$ cat config.mk
export PLATFORM = asap7
export DESIGN_NAME = regfile_mp
export DESIGN_NICKNAME = d
export VERILOG_FILES = /design/src/rtl/regfile_mp.sv
export SDC_FILE = /design/constraint.sdc
export NUM_CORES = 1
export LEC_CHECK = 0
export BUFFER_PORTS_ARGS = -buffer_cell BUFx4_ASAP7_75t_R
export CAP_MARGIN = 20
export CORE_AREA = 1 1 40.6 40.8
export CORNER = BC
export DETAILED_ROUTE_END_ITERATION = 12
export DIE_AREA = 0 0 41.6 41.8
export GPL_ROUTABILITY_DRIVEN = 0
export PLACE_DENSITY = 0.49
export SYNTH_ARGS = -nofsm -noshare
export SYNTH_HDL_FRONTEND = slang
export SYNTH_SLANG_ARGS = --single-unit
$ cat constraint.sdc
# times in ps, capacitances in fF
create_clock -name clk -period 2000 [get_ports clk]
set_input_delay 300 -clock clk [delete_from_list [all_inputs] [get_ports clk]]
set_output_delay 300 -clock clk [all_outputs]
set_load 2 [all_outputs]
$ cat src/rtl/regfile_mp.sv
// Parametrised multi-port integer register file with optional write-to-read
// bypass and a per-register busy scoreboard for RAW hazard detection.
module regfile_mp #(
  parameter  int XLEN     = 32,
  parameter  int NREGS    = 16,
  parameter  int NRD      = 2,
  parameter  int NWR      = 1,
  parameter  int BYPASS   = 1,
  parameter  int ZERO_REG = 1,
  localparam int AW       = $clog2(NREGS)
) (
  input  logic                clk,
  input  logic                rst,
  input  logic [NRD*AW-1:0]   rs_addr,
  output logic [NRD*XLEN-1:0] rs_data,
  output logic [NRD-1:0]      rs_busy,
  input  logic [NWR-1:0]      wr_en,
  input  logic [NWR*AW-1:0]   wr_addr,
  input  logic [NWR*XLEN-1:0] wr_data,
  input  logic                iss_valid,
  input  logic [AW-1:0]       iss_rd,
  output logic [NREGS-1:0]    busy_vec
);

  logic [XLEN-1:0]  r_regs [NREGS];
  logic [NREGS-1:0] r_busy;
  logic [NREGS-1:0] w_busy_nxt;
  logic [AW-1:0]    w_ra;
  logic [XLEN-1:0]  w_rd;
  logic             w_hit;

  function automatic logic is_zero(input logic [AW-1:0] a);
    return (ZERO_REG != 0) && (a == '0);
  endfunction

  // Ports are visited in ascending order so the highest-index enabled port
  // lands last and wins a same-address collision.
  always_ff @(posedge clk or posedge rst) begin
    if (rst) begin
      for (int unsigned r = 0; r < NREGS; r++) r_regs[r] <= '0;
    end else begin
      for (int unsigned w = 0; w < NWR; w++) begin
        if (wr_en[w] && !is_zero(wr_addr[w*AW +: AW]))
          r_regs[wr_addr[w*AW +: AW]] <= wr_data[w*XLEN +: XLEN];
      end
    end
  end

  // Clears first, then the issue set, so a same-register set overrides a clear.
  always_comb begin
    w_busy_nxt = r_busy;
    for (int unsigned w = 0; w < NWR; w++) begin
      if (wr_en[w]) w_busy_nxt[wr_addr[w*AW +: AW]] = 1'b0;
    end
    if (iss_valid) w_busy_nxt[iss_rd] = 1'b1;
    if (ZERO_REG != 0) w_busy_nxt[0] = 1'b0;
  end

  always_ff @(posedge clk or posedge rst) begin
    if (rst) r_busy <= '0;
    else     r_busy <= w_busy_nxt;
  end

  assign busy_vec = r_busy;

  always_comb begin
    rs_data = '0;
    rs_busy = '0;
    w_ra    = '0;
    w_rd    = '0;
    w_hit   = 1'b0;
    for (int unsigned i = 0; i < NRD; i++) begin
      w_ra  = rs_addr[i*AW +: AW];
      w_rd  = r_regs[w_ra];
      w_hit = 1'b0;
      if (BYPASS != 0) begin
        for (int unsigned w = 0; w < NWR; w++) begin
          if (wr_en[w] && (wr_addr[w*AW +: AW] == w_ra)) begin
            w_hit = 1'b1;
            w_rd  = wr_data[w*XLEN +: XLEN];
          end
        end
      end
      if (is_zero(w_ra)) w_rd = '0;
      // Outputs are held at zero for the whole reset interval, bypass included.
      if (!rst) begin
        rs_data[i*XLEN +: XLEN] = w_rd;
        rs_busy[i]              = r_busy[w_ra] & ~w_hit;
      end
    end
  end

endmodule

Word-level counts from Yosys, hierarchy flattened:

Index checks and enable logic that the tools add are counted.

* magnitude comparators: 10
* bitwise logic cells: 10
* eq/ne operators: 2
* reductions and logical operators: 10
* mux-type cells: 29

Operator list (number)
* 512-bit bitwise mux: 1
* 32-bit two-way mux: 11
* 32-bit binary-select mux with 4-bit select: 2
* 32-bit demux with 4-bit select: 1
* 16-bit two-way mux: 2
* 4-bit by 5-bit < comparator with 1-bit output (second input constant): 4
* 16-bit bitwise AND: 1
* 16-bit NOT: 1
* 16-bit OR: 1
* 5-bit greater-or-equal comparator (second input constant): 3
* 4-bit NOT with 5-bit output: 3
* 4-bit logical NOT: 3
* 1-bit binary-select mux with 4-bit select: 2
* 1-bit demux with 4-bit select: 2
* 4-bit == test: 2
* 4-bit by 1-bit greater-or-equal comparator with 1-bit output (second input constant): 2
* 1-bit two-way mux: 8
* 1-bit logical AND: 6
* 5-bit by 1-bit < comparator with 1-bit output (second input constant): 1
* 1-bit bitwise AND: 2
* 1-bit NOT: 2
* 1-bit logical NOT: 1

* register bits after elaboration: 527
* output and inout bits: 82
* bits of input ports: 52

Logic depth before layout (Yosys ltp):

* word-level depth: 9
* mapped depth: 8
* mapped depth without buffers: 5

Least setup slack after synthesis:

No wires, ideal clock.

* path kind: input port to output port
* start point: input rst
* end point: output rs_busy[1]
* data required time: 1700.0 ps
* buffers on the path: 0
* path slack: 143.6 ps
* data arrival time: 1556.4 ps
* stages on the path: 2
* path through: INVx1 -> AND4x1

* word-level cells in the longest chain between the ends: 1

RTL lines
* from (decl): RTL line 13 `input logic rst,`
* 1-bit two-way mux: RTL line 86 `if (!rst) begin`
* to (decl): RTL line 16 `output logic [NRD-1:0] rs_busy,`

No other way between the ends.

Worst setup path after layout:

* start point: input rs_addr[0]
* end point: output rs_data[6]

* word-level cells in the longest chain between the ends: 7

RTL lines
* from (decl): RTL line 14 `input logic [NRD*AW-1:0] rs_addr,`
* 4-bit NOT with 5-bit output (implied by the code): RTL line 74 `w_rd = r_regs[w_ra];`
* 32-bit binary-select mux with 4-bit select: RTL line 74
* 32-bit two-way mux (implied by the code) (2 in series): RTL line 74
* 32-bit two-way mux: RTL line 78 `if (wr_en[w] && (wr_addr[w*AW +: AW] == w_ra)) begin`
* 32-bit two-way mux (*): RTL line 84 `if (is_zero(w_ra)) w_rd = '0;`
* 32-bit two-way mux (*): RTL line 86
* to (decl): RTL line 15 `output logic [NRD*XLEN-1:0] rs_data,`

Mark *: on every way between the ends. The rest lies on a longest branch, timed or not. The select of a mux whose other input is x is not followed.

==> metrics.txt <==
skew final=0 ps; Cells after Synth=3539; RSZ-0062 raised after global routing=no; vias per cell=8.82; fmax=0.954 GHz; post-route minimum period=1048 ps; Final Hold Viols=0; sequential fraction of the synthesis area=40.2%; final setup vio count=0; global-route wire length before repair=21.7 mm; H-tree levels=1; Cell Area, Placed=490 sq um; multi-input logic area=237 sq um; Synth Cell Area=467 sq um; die area=1740 sq um; Setup TNS=0 ps; largest cells by area after synthesis=DFFASRHQNx1 40%, OA21x2 13%, NAND2x1 13%; Starting DRT DRC Count=1143; CP endpoint=rs_data[6]; Slew @ Worst Pin=330 ps; status=finished, violations left; register area=188 sq um; WL per Instance=3.70 microns; Fill cells=7379; relative slew slack=-2.99%; io pins=134; Layout Cells excl Fill=4269; crit path from=rs_addr[0]; Synth cell types=27; deepest clock path buffer count=3; Routed WL=15.8 mm; synthesis-stage register bit count=495; Worst Setup Start Kind=input pin; synth warn=1; fin area=502 sq um; Slew Viols, Final=19; Post-DRT Antenna Nets=0; # diodes=0; Starting Density=29.8%; path depth of the worst reg2reg path=2; CP endpoint kind=primary output; fin nets=3930; Post-CTS Hold Buffers=0; largest net degree at the start of global routing=141; share of the synthesized area in the top cell type=40.2%; PostCTS Resize Cnt=0; DRC viols=0; clock-pin slew on the worst setup and hold paths=15 ps; clock latency on the worst-skew pair=81 ps; grt ovf=0; CTS Root Cell=BUFx8; R2R Path Start=r_regs[350]; share of layout cells above drive strength 1=36.1%; HP Class=reg -> reg; Power Density=2540 nW/um^2; Pleak=248 nW; crit path kind=in -> out; die height=41.8 microns; Area Growth Syn to Fin=7.55%; placed cells=4213; synthesized area per cell=0.132 sq um; FF-to-FF setup slack=1900 ps; failing checks=max-slew violations; DR pass1 iterations=4; FF-to-FF End=r_regs[350]; Critical Path AT=749 ps; total track usage=10.4%; via count=37700; DP HPWL=8.71 mm; IO buf count=132; CP required=1700 ps; total core area=1570 sq um; CTS tree=built; die width=41.6 microns; commonest non-fill, non-tap cell in the layout=NAND2x1; vias in the first global route=30200; # clock sinks=495; Tcrit/Tclk final=52.4%; row cnt=147; worst vdd ir=0.784 mV; clock buffer count from CTS=29; cell taking the most area after synthesis=DFFASRHQNx1; crit-path max FO=118; postcts setup bufs=0; most frequent cells in the layout=700 x NAND2x1, 611 x OA21x2, 495 x DFFASRHQNx1, 495 x TIEHIx1, 463 x OA211x2; max cap viols=0
## worst min-delay path by stage
| stage | from | end | slack, ps | depth (start not counted) |
|---|---|---|---|---|
| after CTS | r_regs[415] | r_regs[415] | 48 | 2 |
| after global placement | r_regs[387] | r_regs[387] | 48 | 2 |
| after floorplan | r_regs[384] | r_regs[384] | 47 | 2 |
| after global routing | r_regs[396] | r_regs[396] | 49 | 2 |
| final | r_regs[398] | r_regs[398] | 48 | 2 |
| after detailed placement | r_regs[415] | r_regs[415] | 48 | 2 |
## per-stage QoR
| stage | power (mW) | hold WS (ps) | setup slack (ps) | util (%) |
|---|---|---|---|---|
| 2_1_floorplan | 0.933 | 46.9 | 144 | - |
| 3_3_place_gp | 0.979 | 48.0 | 1043 | 31.2 |
| 3_5_place_dp | 0.979 | 47.7 | 1040 | 31.2 |
| 4_1_cts | 1.27 | 48.3 | 1043 | 32.0 |
| 5_1_grt | 1.31 | 49.3 | 966 | 32.0 |
| 6_report | 1.27 | 48.5 | 952 | 32.0 |
## critical path, cell delays in order
cell	delay, ps
BUFx10	21
BUFx6f	50
BUFx3	68
OA211x2	57
OA33x2	30
OA211x2	31
OA21x2	18
BUFx4	20
## area by class of cell
class                      count  area share [%]
clock buffer                  36            1.99
clock inverter                18           0.302
inverter                     321            2.81
multi-input combinational   2352            47.3
sequential                   495            37.4
tap                          368            2.14
tie                          496            4.32
timing repair buffer         183            3.83
## per-layer routing
| metal | wire [microns] | part of all wire (%) | up-vias | track usage (%) |
|---|---|---|---|---|
| M7 | 2 | 0.013 | - | 0 |
| M6 | 0 | 0 | 2 | 0 |
| M5 | 147 | 0.93 | 2 | 0.786 |
| M4 | 1620 | 10 | 154 | 2.85 |
| M3 | 7670 | 49 | 2376 | 21.4 |
| M2 | 6350 | 40 | 22600 | 25.8 |
| M1 | - | - | 12500 | - |
## flip-flops by register name (all words and copies together), names as in the netlist
name	cells
r_regs	480
busy_vec	15
## synth_stat cells
| cell | count |
|---|---|
| NAND2x1 | 706 |
| OA21x2 | 611 |
| DFFASRHQNx1 | 495 |
| OA211x2 | 463 |
| BUFx2 | 335 |
| INVx1 | 320 |
| AO21x1 | 258 |
| OR3x1 | 78 |
| OA33x2 | 65 |
| AO221x1 | 63 |
| NOR2x1 | 63 |
| BUFx3 | 18 |
| AO32x1 | 13 |
| BUFx6f | 13 |
| AND3x1 | 8 |
| XOR2x2 | 8 |
| AND2x2 | 7 |
| AND5x1 | 3 |
| BUFx4f | 2 |
| NOR3x1 | 2 |
| OR4x1 | 2 |
| AND4x1 | 1 |
| BUFx12f | 1 |
| INVx2 | 1 |
| OR2x2 | 1 |
| TIEHIx1 | 1 |
| TIELOx1 | 1 |
## kinds of logic after synthesis
kind of cell | count (synthesis) | synth area share [%]
AOI/OAI and AO/OA | 1473 | 34.1
xor gates and xnor gates | 8 | 0.275
buffers and inverters | 690 | 9.09
DFF | 495 | 40.2
other | 2 | 0.0187
and+or+nand+nor | 871 | 16.4
## power breakdown
part / internal [mW] / switching, mW / leakage (nW) / total (mW)
combinational: 0.251 / 0.197 / 177 / 0.448
clock: 0.147 / 0.150 / 11.0 / 0.297
sequential: 0.459 / 0.0696 / 60.9 / 0.529
Power figures use the tool's default switching activity.
